[src/rtl/serial_add_ctrl.sv]
// Bit-serial adder: one full-adder cell stepped LSB first across WIDTH bits, with a start/busy/done handshake.
// Latency: done is high in the cycle after edge k+WIDTH for a start accepted at edge k; one add per WIDTH+2 cycles.
// Backpressure: start is only sampled in IDLE; requests in RUN/DONE are dropped without side effects.
module serial_add_ctrl #(
    parameter int WIDTH = 8
) (
    input  logic             clk,
    input  logic             rst,
    input  logic             start,
    input  logic [WIDTH-1:0] a,
    input  logic [WIDTH-1:0] b,
    output logic             busy,
    output logic             done,
    output logic [WIDTH-1:0] sum,
    output logic             cout
);

    localparam int CW = $clog2(WIDTH) + 1;
    localparam logic [WIDTH-1:0] MSB_ONE = WIDTH'(1) << (WIDTH - 1);
    localparam logic [CW-1:0]    LAST_CNT = CW'(WIDTH - 1);

    typedef enum logic [1:0] {
        IDLE = 2'd0,
        RUN  = 2'd1,
        DONE = 2'd2
    } state_t;

    state_t state, state_nxt;

    logic [WIDTH-1:0] opa, opb, res, res_nxt;
    logic             carry;
    logic [CW-1:0]    cnt;
    logic             last_step;

    logic ha1_s, ha1_c, ha2_c, s_bit, c_next;

    // Full adder as two half adders plus an OR on the carries.
    assign ha1_s  = opa[0] ^ opb[0];
    assign ha1_c  = opa[0] & opb[0];
    assign s_bit  = ha1_s ^ carry;
    assign ha2_c  = ha1_s & carry;
    assign c_next = ha1_c | ha2_c;

    assign res_nxt   = (res >> 1) | (s_bit ? MSB_ONE : '0);
    assign last_step = (cnt == LAST_CNT);

    always_ff @(posedge clk or posedge rst) begin
        if (rst) begin
            state <= IDLE;
        end else begin
            state <= state_nxt;
        end
    end

    always_comb begin
        state_nxt = state;
        case (state)
            IDLE:    if (start) state_nxt = RUN;
            RUN:     if (last_step) state_nxt = DONE;
            DONE:    state_nxt = IDLE;
            default: state_nxt = IDLE;
        endcase
    end

    always_comb begin
        busy = 1'b0;
        done = 1'b0;
        case (state)
            RUN:     busy = 1'b1;
            DONE:    begin
                busy = 1'b1;
                done = 1'b1;
            end
            default: begin
                busy = 1'b0;
                done = 1'b0;
            end
        endcase
    end

    // Operand/result shifters; sum and cout move only on the final RUN step.
    always_ff @(posedge clk or posedge rst) begin
        if (rst) begin
            opa   <= '0;
            opb   <= '0;
            res   <= '0;
            carry <= 1'b0;
            cnt   <= '0;
            sum   <= '0;
            cout  <= 1'b0;
        end else begin
            case (state)
                IDLE: begin
                    if (start) begin
                        opa   <= a;
                        opb   <= b;
                        res   <= '0;
                        carry <= 1'b0;
                        cnt   <= '0;
                    end
                end
                RUN: begin
                    opa   <= opa >> 1;
                    opb   <= opb >> 1;
                    res   <= res_nxt;
                    carry <= c_next;
                    cnt   <= cnt + 1'b1;
                    if (last_step) begin
                        sum  <= res_nxt;
                        cout <= c_next;
                    end
                end
                default: begin
                    cnt <= cnt;
                end
            endcase
        end
    end

endmodule

[config.mk]
export PLATFORM = ihp-sg13g2
export DESIGN_NAME = serial_add_ctrl
export DESIGN_NICKNAME = d
export VERILOG_FILES = /design/src/rtl/serial_add_ctrl.sv
export SDC_FILE = /design/constraint.sdc
export NUM_CORES = 1
export LEC_CHECK = 0
export BUFFER_PORTS_ARGS = -buffer_cell sg13g2_buf_2
export CELL_PAD_IN_SITES_DETAIL_PLACEMENT = 1
export CELL_PAD_IN_SITES_GLOBAL_PLACEMENT = 1
export CORE_ASPECT_RATIO = 1.4
export CORE_MARGIN = 20
export CORE_UTILIZATION = 30
export DETAILED_ROUTE_END_ITERATION = 10
export MAX_ROUTING_LAYER = Metal4
export PLACE_DENSITY = 0.67
export SETUP_SLACK_MARGIN = 0.05
export SLEW_MARGIN = 30
export SYNTH_ARGS = -nofsm -noshare
export SYNTH_HDL_FRONTEND = slang
export SYNTH_SLANG_ARGS = --single-unit
[constraint.sdc]
create_clock -name clk -period 1.12 [get_ports clk]
set_input_delay 0.056 -clock clk [delete_from_list [all_inputs] [get_ports clk]]
set_output_delay 0.056 -clock clk [all_outputs]
set_load 0.1 [all_outputs]
**After elaboration in Yosys (flattened, before gate mapping)**

Index checks and enable logic that the tools add are counted.

- Mux-type cells: 16
- Reduce and logical (&&, ||, !) cells: 6
- Bitwise operators: 6
- Add/subtract/negate cells: 1
- Eq/ne operators: 5

Operators by type and width:

| kind | number |
|---|---|
| one-hot mux 8 bit (2 select lines) | 3 |
| 2-to-1 mux 8 bit | 4 |
| OR 7 x 8 -> 8 bit | 1 |
| one-hot mux 4 bit (2 select lines) | 1 |
| AND reduction 2 bit | 3 |
| adder 4 x 1 -> 4 bit (second input constant) | 1 |
| == test 4 x 3 -> 1 bit (second input constant) | 1 |
| 2-to-1 mux 2 bit | 2 |
| 2-to-1 mux 4 bit | 1 |
| != test 2 bit (second input constant) | 2 |
| one-hot mux 2 bit (2 select lines) | 1 |
| 2-to-1 mux 1 bit | 3 |
| bitwise AND 1 bit | 2 |
| == test 2 x 1 -> 1 bit (second input constant) | 1 |
| == test 2 bit (second input constant) | 1 |
| zero test 2 bit | 1 |
| one-hot mux 1 bit (2 select lines) | 1 |
| nonzero test 2 bit | 1 |
| OR reduction 2 bit | 1 |
| bitwise XOR 1 bit | 2 |
| OR 1 bit | 1 |

- Logic and storage cells: 42
- Input bits: 19
- Output and inout bits: 11
- Flip-flop bits (word level): 40

**Longest topological paths before layout**

Gate-level depths: netlist of the first run.

- Word-level depth: 5
- Mapped depth: 6

**Worst setup path after synthesis of the first run**

No wires, ideal clock.

- Path type: register to output
- Start point: reg state[1]
- End point: out busy
- Path buffers: 1
- Data required time: 1064 ps
- Stages on the path, launching flop included: 5
- Arrival: 1424 ps
- Slack: -360 ps
- Path through: dfrbpq_1 buf_8 inv_1 nor2_1 or2_1

- Longest elaborated chain between the ends: 3

Ends and longest elaborated chain:

| what | RTL line | RTL |
|---|---|---|
| start, declared | 28 | `state_t state, state_nxt;` |
| start signal, assigned | 51 | `state <= state_nxt;` |
| == test 2 bit or == test 2 x 1 -> 1 bit (tied branches) | 68 | `case (state)` |
| OR reduction 2 bit (no source line) * | n/a |  |
| 2-to-1 mux 1 bit * | 68 |  |
| end, declared | 12 | `output logic busy,` |

Mark *: on every way between the ends. The rest lies on a longest branch, timed or not.

**Worst setup path in the final report of the first run**

- Start point: reg state[0]
- End point: reg sum[0]

- Longest elaborated chain between the ends: 2

Ends and longest elaborated chain:

| what | RTL line | RTL |
|---|---|---|
| == test 2 x 1 -> 1 bit | 92 | `case (state)` |
| AND reduction 2 bit (no source line) | n/a |  |
| end signal, assigned | 109 | `sum <= res_nxt;` |
| end, declared | 14 | `output logic [WIDTH-1:0] sum,` |

No other way between the ends.
A chain may end at the register's enable or synchronous reset.

==> results of run 1 <==
[cell type report]
cell class	count	area share
Inverter	6	0.0121
Multi-Input combinational cell	89	0.323
Clock inverter	1	0.00145
Sequential cell	39	0.508
Timing Repair Buffer	47	0.121
Clock buffer	9	0.0347
[layer usage]
metal | vias to the layer above | global-route usage | wire length, µm
Metal1 | 619 | - | -
Metal2 | 543 | 0.108 | 3290
Metal3 | 8 | 0.0568 | 2360
Metal4 | 0 | 0 | 44
Metal5 | - | - | 0
[synth_stat cells (2+ instances only)]
| library cell | instances | area share |
|---|---|---|
| buf_8 | 2 | 0.015 |
| nand2_1 | 3 | 0.0067 |
| dfrbpq_1 | 39 | 0.59 |
| o21ai_1 | 8 | 0.022 |
| xnor2_1 | 2 | 0.0090 |
| mux2_1 | 39 | 0.22 |
| a21oi_1 | 2 | 0.0056 |
| and3_1 | 2 | 0.0078 |
| inv_1 | 5 | 0.0084 |
| nand3_1 | 3 | 0.0084 |
| a21o_1 | 9 | 0.035 |
| nor2_1 | 6 | 0.013 |
| nor2b_1 | 2 | 0.0056 |
| and2_1 | 6 | 0.017 |
| or2_1 | 3 | 0.0084 |
[worst paths after layout]
kind                       depth (start not counted)  slack, ps     end
max                                                4        140  sum[0]
min                                                3         70  opa[7]
min in group asynchronous                          2        200  sum[1]
min reg2reg                                        1        310  opa[7]
max in group asynchronous                          4        550  opb[6]
max reg2reg                                        4        140  sum[0]
[per-stage QoR]
stage | hold slack, ps | setup WS, ps | total power, mW | utilization
floorplan | 218 | 69.6 | 4.52 | -
global placement | 291 | 156 | 4.92 | 0.352
detailed placement | 296 | 93.5 | 4.99 | 0.352
CTS | 63.1 | 87.9 | 5.60 | 0.365
global route | 54.4 | 68.4 | 5.80 | 0.367
finish | 69.1 | 143 | 5.57 | 0.367
[critical path, cell delays in order, from the launching register on]
cell	delay [ps]
dfrbpq_1	270
nand2b_2	120
or3_2	260
inv_8	60
mux2_1	160
[cell families (layout without fill, tap and decap cells)]
| logic type | count (synthesis) | count (layout) |
|---|---|---|
| and+or+nand+nor | 29 | 29 |
| buffers and inverters | 11 | 63 |
| muxes | 39 | 39 |
| AOI/OAI and AO/OA | 19 | 19 |
| xor gates and xnor gates | 2 | 2 |
| DFF | 39 | 39 |
[layout by cell type, fill, tap and decap left out]
master    Yosys  routed
nand2_2       1       1
inv_1         5       6
mux2_1       39      39
xnor2_1       2       2
dfrbpq_1     39      39
nand3_1       3       3
or3_2         1       1
nand2_1       3       3
inv_8         1       1
and3_1        2       2
a21oi_1       2       2
or2_1         3       2
and2_1        6       6
nor3_1        1       1
a21o_1        9       9
nand2b_2      1       1
o21ai_1       8       8
buf_8         2       3
nor2_1        6       5
buf_4         1      10
buf_1         1      12
buf_2         1      31
nor2b_1       2       2
nor2_2        0       1
or2_2         0       1
[power groups by stage]
stage          Clock, mW  Combinational (mW)  Sequential (mW)
5_1_grt            0.667                2.15             2.99
4_1_cts            0.621                2.03             2.95
6_report           0.607                2.02             2.94
2_1_floorplan          0                1.13             3.39
3_5_place_dp           0                2.02             2.97
3_3_place_gp           0                1.97             2.95
[timing repair]
item	CTS	global route
gates resized for setup	0	2
setup buffers	0	2
hold endpoints to repair	0	0
endpoints found under the setup margin	0	13
[sequential cells by signal (all words and copies together), names as in the netlist]
| signal | cells |
|---|---|
| sum | 8 |
| res | 7 |
| cout | 1 |
| opb | 8 |
| opa | 8 |
| cnt | 4 |
| state | 2 |
| carry | 1 |
==> results.md, run 1 <==
* Status: completed
* Antenna violations before repair at 0
* Period utilization at 0.873
* CTS tree: done
* Dominant synthesized flop cell: dfrbpq_1
* Vias in the first global route at 1328
* Post-Syn Area per Cell at 23.3 µm²
* RSZ-0062 raised after global routing: no
* Distinct cells, synth at 23
* Wire length of the first global-routing pass at about 8800 µm
* Synth Cell Area at 3240 µm²
* Net Count, Synth at 158
* # DRC at 0
* Net Sw Frac at 0.297
* PD cells at 1480 nW/µm²
* Initial DRT Pass Iterations at 4
* FILL cells at 690
* XOR/XNOR Fraction of Synth Area at 0.00895
* Setup violators final at 0
* Setup tns final at 0 ps
* Number of port buffers at 29
* Post-synthesis mux area share at 0.218
* Largest net degree at the start of global routing at 9
* Die Y at 163 µm
* # Taps at 0
* Num Clock Sinks at 39
* Synth-to-layout area growth at 15.9%
* Yosys warns at 1
* Compound-cell area share of the yosys netlist at 0.0632
* Core area at 10200 µm²
* Row count at 31
* H-tree Lvls at 3
* Dpl cells at 179
* Longest Clk Path Bufs at 2
* Worst EP arrival at between 1000 and 1500 ps
* Worst setup path startpoint: state[0]
* Pins over their fanout limit at 0
* Psw at 1.65 mW
* Via count at approximately 1200
* Sequential power share at 0.528
* Reg area at ~1900 µm²
* Crit Path Max Fanout at 8
* P_leak at ~410 nW
* Final hold vios at 0
* Headroom to the max-slew limit at 0.909
* Pins Over Slew Limit at 0
* Seq cells post-synth at 39
* Final cell count without fillers at approximately 190
* Clock transition at path regs at 40 ps
* Skew-Pair Late Insertion Delay at 220 ps
* Worst-margin pin slew at 227 ps
* Die area at 20800 µm²
* Die X at between 100 and 150 µm
* Multi-input gate area in the final layout at 1210 µm²
* Max Cap Violations at 0
* Critical Path RT at 1220 ps
* Total I/O pin count at 30
* Max VDD drop at approximately 0.012 V
* Hold Crit Class: primary input to register
* Fmax at 1.02 GHz
* Share of layout cells above drive strength 1 at 0.262
* Layout Nets at about 210
* Comb power frac at 0.363
* Placer congestion estimate at 0.627
* Total wire length at between 5000 and 6000 µm
* Crit path capture type: register
* DP Area at 3600 µm²
* Sequential share of the synthesized area at 0.589
* # hold bufs at CTS at 0
* Vias per cell at approximately 6.1
* Main combinational cell family by area after synthesis: multiplexers
* GRT Total Usage at 0.0551
* Fin crit period at 977 ps
* Startpoint Class: register
* WL per Instance at 29.8 µm
* Clock Skews at 3.80 ps
* Cts bufs inserted at 9
* N_diodes at 0
* Post-synthesis cell count at 139
* Grt ovf at 0
* Post-DP HPWL at 4440 µm
* Final ANT Viol Nets at 0
* CP Class: register to register
* Clock Tree Root: buf_4
* Starting Density at 0.317
* Clock power share at 0.109
* Hold Startpoint: a[7]
* Initial DRC count at 66
* Int Pwr at 3.92 mW
* Area share of and/or/nand/nor cells after synthesis at 0.0823
* RR Startpoint: state[0]
* Final Cell Area at 3760 µm²
Note: power is estimated with default switching activity, not from simulation.
==> run 2: changes to the inputs <==
Settings changed: ABC_AREA set to 1, PLACE_DENSITY 0.67 to 0.7.
==> run 2 against run 1 <==
Synthesized area fell by 2.0%. Cell count rose by 33%. Sequential power barely moved. Via count rose by 19%. Synthesized cell count rose by 40%. Register-to-register slack barely moved. Worst setup slack improved by 7.7 ps. Combinational power fell by 11%. Critical path type unchanged. Critical endpoint is now opa[7]. Largest cell class unchanged.
==> results.md, run 2 <==
* Status: completed
* Total wire length at 5770 µm
* Skew-Pair Late Insertion Delay at approximately 230 ps
* Core area at ~10000 µm²
* Antenna violations before repair at 0
* Die area at 20500 µm²
* Max VDD drop at 0.00913 V
* WL per Instance at 22.7 µm
* Pins Over Slew Limit at 0
* Slowest-stage cell, CP: dfrbpq_1
* Sequential power share at 0.552
* Initial DRT Pass Iterations at 4
* PD cells at approximately 1400 nW/µm²
* GRT Total Usage at 0.0600
* Period utilization at 0.866
* Multi-input gate area in the final layout at 1110 µm²
* P_leak at between 300 and 400 nW
* Slowest stage delay, CP at 220 ps
* Clock Tree Root: buf_4
* Most frequent cells in the layout: nand2_1, dfrbpq_1, a21oi_1, buf_2, buf_1
* Delay-heaviest family, CP: simple AND/OR/NAND/NOR gates
* Pins over their fanout limit at 0
* Grt ovf at 0
* Hold Crit Class: primary input to register
* Startpoint Class: register
* # DRC at 0
* Clock transition at path regs at 40 ps
* Vias in the first global route at 1493
* RSZ-0062 raised after global routing: no
* Wire length of the first global-routing pass at between 9000 and 10000 µm
* FILL cells at 754
* Cts bufs inserted at 9
* Synth area leaders: dfrbpq_1, nand2_1, a21oi_1, nor2_1, nor2b_1
* Share of layout cells above drive strength 1 at 0.193
* Final cell count without fillers at 254
* Synth cell count leaders: nand2_1, dfrbpq_1, a21oi_1
* Clock power share at 0.113
* Die Y at 162 µm
* Count leader, synth: nand2_1
* Synth Cell Area at 3180 µm²
* WP buf/inv at 2
* Worst-margin pin slew at 251 ps
* Max Cap Violations at 0
* Biggest regs: opa (8), opb (8), sum (8)
* Synth area leader: dfrbpq_1
* Sequential share of the synthesized area at 0.601
* Row count at 31
* Reg area at 1910 µm²
* Final ANT Viol Nets at 0
* Crit path capture type: register
* Vias per cell at 5.47
* Comb power frac at 0.336
* Worst EP arrival at 1070 ps
* Psw at 1.71 mW
* Fmax at just over 1 GHz
* Starting Density at 0.314
* Int Pwr at 3.64 mW
* Layout Nets at 274
* Seq cells post-synth at 39
* Headroom to the max-slew limit at 0.900
* Setup tns final at 0 ps
* Worst-path cell chain: nand2_2 > buf_1 > nand2_2 > buf_1 > nand3_1 > o21ai_1
* CTS tree: done
* Critical Path RT at between 1000 and 1500 ps
* Fin crit period at 970 ps
* Initial DRC count at 63
* Final hold vios at 0
* Post-synthesis cell count at 195
* Longest Clk Path Bufs at 2
* # Taps at 0
* Distinct cells, synth at 17
* Total I/O pin count at 30
* Net Sw Frac at 0.319
* Commonest non-fill, non-tap cell in the layout: nand2_1
* Via count at 1390
* Yosys warns at 1
* CP Class: register to register
* Clock Skews at 4.56 ps
* Dpl cells at 238
* Post-DP HPWL at between 4000 and 5000 µm
* Largest net degree at the start of global routing at 9
* Post-Syn Area per Cell at about 16 µm²
* Placer congestion estimate at 0.616
* Num Clock Sinks at 39
* Crit Path Max Fanout at 8
* Net Count, Synth at between 200 and 250
* N_diodes at 0
* Setup violators final at 0
* H-tree Lvls at 3
* Synth-to-layout area growth at 18.2%
* Dominant synthesized flop cell: dfrbpq_1
* Die X at 127 µm
* Top-area cell type share of the netlist area at 0.601
* Number of port buffers at 29
## run 2: cell types whose count changed after synthesis, sizes merged, moves of 6 or more
| cell | previous run | this run |
|---|---|---|
| a21o | 9 | 0 |
| a21oi | 2 | 31 |
| and2 | 6 | 0 |
| inv | 6 | 14 |
| mux2 | 39 | 0 |
| nand2 | 4 | 50 |
| nor2 | 6 | 21 |
| nor2b | 2 | 12 |
## run 2: through the flow
stage / util / hold slack (ps) / worst slack (ps) / area [µm²] / power, mW
2_1_floorplan: - / 159 / 50.2 / 3180 / 4.29
3_3_place_gp: 0.351 / 230 / 141 / 3550 / 4.69
3_5_place_dp: 0.351 / 234 / 104 / 3550 / 4.75
4_1_cts: 0.367 / 20.4 / 85.3 / 3720 / 5.37
5_1_grt: 0.371 / 8.49 / 31.5 / 3760 / 5.69
6_report: 0.371 / 26.2 / 150 / 3760 / 5.35
## run 2: worst paths after layout
kind	from	slack, ps	to	cells past startpoint
min in group asynchronous	rst	120	opb[1]	2
worst min register to register	sum[5]	290	sum[5]	2
max in group asynchronous	rst	680	opb[2]	3
worst min-delay path	a[6]	30	opa[6]	3
worst max-delay path	state[0]	150	opa[7]	6
worst max register to register	state[0]	150	opa[7]	6
## run 2: layer usage
metal,GRT usage,wire (µm),part of all wire
Metal4,0,30,0.0052
Metal2,0.116,3340,0.58
Metal3,0.0629,2400,0.42
Metal5,-,0,0
## run 2: cell type report
type | count | share of cell area
Clock inverter | 1 | 0.00145
Timing Repair Buffer | 57 | 0.136
Inverter | 14 | 0.0222
Multi-Input combinational cell | 134 | 0.297
Sequential cell | 39 | 0.509
Clock buffer | 9 | 0.0348
## run 2: logic make-up after synthesis
family | synth area share
AOI/OAI and AO/OA | 0.120
xor gates and xnor gates | 0.00457
buffers and inverters | 0.0491
DFF | 0.601
and+or+nand+nor | 0.225
## run 2: repair_timing
action,CTS,global route
hold endpoints to repair,2,0
gates resized for setup,0,1
endpoints found under the setup margin,0,17
hold buffers,2,0
setup buffers,0,4
## run 2: worst min-delay path: cells and delay by family
kind,cells,cell delay (ps)
AOI/OAI and AO/OA,2,110
buffers and inverters,1,60
## run 2: power groups by stage
| stage | combinational, mW | clock (mW) | sequential (mW) |
|---|---|---|---|
| after floorplan | 0.971 | 0 | 3.32 |
| after global placement | 1.73 | 0 | 2.96 |
| after detailed placement | 1.77 | 0 | 2.98 |
| after CTS | 1.78 | 0.627 | 2.96 |
| after global routing | 2.01 | 0.680 | 3.00 |
| final | 1.79 | 0.603 | 2.95 |
==> run 3: changes to the inputs <==
Settings changed: BUFFER_PORTS_ARGS -buffer_cell sg13g2_buf_2 to not set, DONT_BUFFER_PORTS set to 1, PLACE_DENSITY 0.7 to 0.66.
==> run 3 against run 2 <==
First-iteration DRC count decreased by 40%. Combinational power is essentially flat. Core utilization is 0.79 points higher. Wire length shrank 2.1%. Cell count is 2.4% lower. Clock skew decreased by 2.3 ps. Count of clock-buffer cells in the layout stayed put. Clock power shrank 1%. Die area did not move. Sequential cell count unchanged. Critical path type unchanged. Critical endpoint is now opa[4]. Highest routed layer unchanged.
==> results.md, run 3 (synthesized netlist as in run 2, its figures left out) <==
* Biggest regs: opa (8), opb (8), sum (8)
* WL per Instance at 22.8 µm
* Delay-heaviest family, CP: buffers and inverters
* Power Total at 5.36 mW
* Die area at 20500 µm²
* P_leak at ~390 nW
* Core area at around 10000 µm²
* Setup tns final at 0 ps
* Die Y at 162 µm
* Fin crit period at 967 ps
* CTS tree: done
* Vias in the first global route at 1462
* Row count at 31
* Synth-to-layout area growth at 20.7%
* Period utilization at 0.864
* Total I/O pin count at 30
* # Taps at 0
* Worst EP arrival at 1070 ps
* Final hold vios at 0
* Pins Over Slew Limit at 0
* Worst r2r path cells at 6
* CP Class: register to register
* Vias per cell at 5.52
* Die X at about 130 µm
* Startpoint Class: register
* Commonest non-fill, non-tap cell in the layout: nand2_1
* Via count at 1368
* RSZ-0062 raised after global routing: no
* Final ANT Viol Nets at 0
* H-tree Lvls at 3
* Clock Tree Root: buf_4
* Crit Path Max Fanout at 8
* PD cells at 1400 nW/µm²
* GRT Total Usage at 0.0546
* Share of layout cells above drive strength 1 at 0.125
* Metal3 wire len at around 2300 µm
* Wire length of the first global-routing pass at 8940 µm
* Reg area at between 1500 and 2000 µm²
* Antenna violations before repair at 0
* Setup violators final at 0
* Cts bufs inserted at 9
* Num Clock Sinks at 39
* Hold Crit Class: primary input to async pin
* Setup slack, reg-to-reg at 150 ps
* FILL cells at between 700 and 800
* Longest Clk Path Bufs at 2
* Fmax at 1.03 GHz
* Max Cap Violations at 0
* Multi-input gate area in the final layout at 1110 µm²
* Initial DRC count at 38
* Headroom to the max-slew limit at 0.833
* R2r endpoint: opa[4]
* WP buf/inv at 2
* # DRC at 0
* Slowest-stage cell, CP: dfrbpq_1
* RR Startpoint: state[0]
* Skew-Pair Late Insertion Delay at 220 ps
* Largest net degree at the start of global routing at 9
* Slowest stage delay, CP at between 200 and 250 ps
* Grt ovf at 0
* Critical Path RT at about 1200 ps
* Worst-margin pin slew at 419 ps
* Initial DRT Pass Iterations at 5
* Max VDD drop at 0.0115 V
* Wire length on Metal4 at 18 µm
* Starting Density at 0.314
* Number of port buffers at 0
* Pins over their fanout limit at 0
* N_diodes at 0
* Total wire length at ~5700 µm
* Status: completed
* Post-DP HPWL at 4430 µm
* Crit path capture type: register
* Most frequent cells in the layout: nand2_1, dfrbpq_1, a21oi_1, nor2_1, buf_1
* Clock Skews at around 2.3 ps
* Clock transition at path regs at about 40 ps
* Worst-path cell chain: nand2_2 > buf_2 > buf_2 > nor2b_1 > a21oi_1 > a21oi_1
* Layout Nets at 268
* Placer congestion estimate at about 0.61
* Metal2 Wirelength at 3320 µm
-- run 3: what timing repair did --
action / in CTS / in global routing
setup buffers: 0 / 3
endpoints found under the setup margin: 0 / 21
endpoints found under the hold margin: 16 / 0
hold buffers: 16 / 0
resized for setup: 0 / 6
-- run 3: worst register-to-register path, stage by stage (launching register included) --
cell	delay, ps
dfrbpq_1	220
nand2_2	140
buf_2	140
buf_2	130
nor2b_1	90
a21oi_1	50
a21oi_1	70
-- run 3: how the worst max path moves through the flow --
stage | from | to | slack, ps | cells past startpoint
finish | state[0] | opa[4] | 150 | 6
CTS | state[0] | opa[5] | 90 | 6
global placement | state[0] | opa[0] | 170 | 6
floorplan | state[1] | busy | 50 | 5
global route | state[0] | opa[4] | 40 | 6
detailed placement | state[0] | opa[5] | 100 | 6
-- run 3: stage by stage --
step | area (µm²) | hold WS [ps] | instances | setup WS (ps) | utilization
3_5_place_dp | 3410 | 176 | 219 | 102 | 0.336
2_1_floorplan | 3180 | 159 | 195 | 50.2 | -
5_1_grt | 3840 | 105 | 248 | 42.9 | 0.379
4_1_cts | 3800 | 102 | 245 | 85.9 | 0.376
6_report | 3840 | 87.4 | 248 | 153 | 0.379
3_3_place_gp | 3410 | 163 | 219 | 166 | 0.336
-- run 3: power breakdown --
| part | switching, mW | internal (mW) |
|---|---|---|
| sequential | 0.204 | 2.74 |
| clock | 0.297 | 0.297 |
| combinational | 1.19 | 0.634 |
-- run 3: area by class of cell --
cell class,instances,share of cell area
multi-input cells,134,0.290
flip-flops and latches,39,0.498
clock buffers,9,0.0341
repair buffers,51,0.154
clock inverters,1,0.00142
inverters,14,0.0218
-- run 3: metal layers --
layer,track usage,part of all wire,vias up
Metal5,-,0,-
Metal4,0,0.0032,0
Metal3,0.0557,0.41,6
Metal2,0.108,0.59,600
Metal1,-,-,762
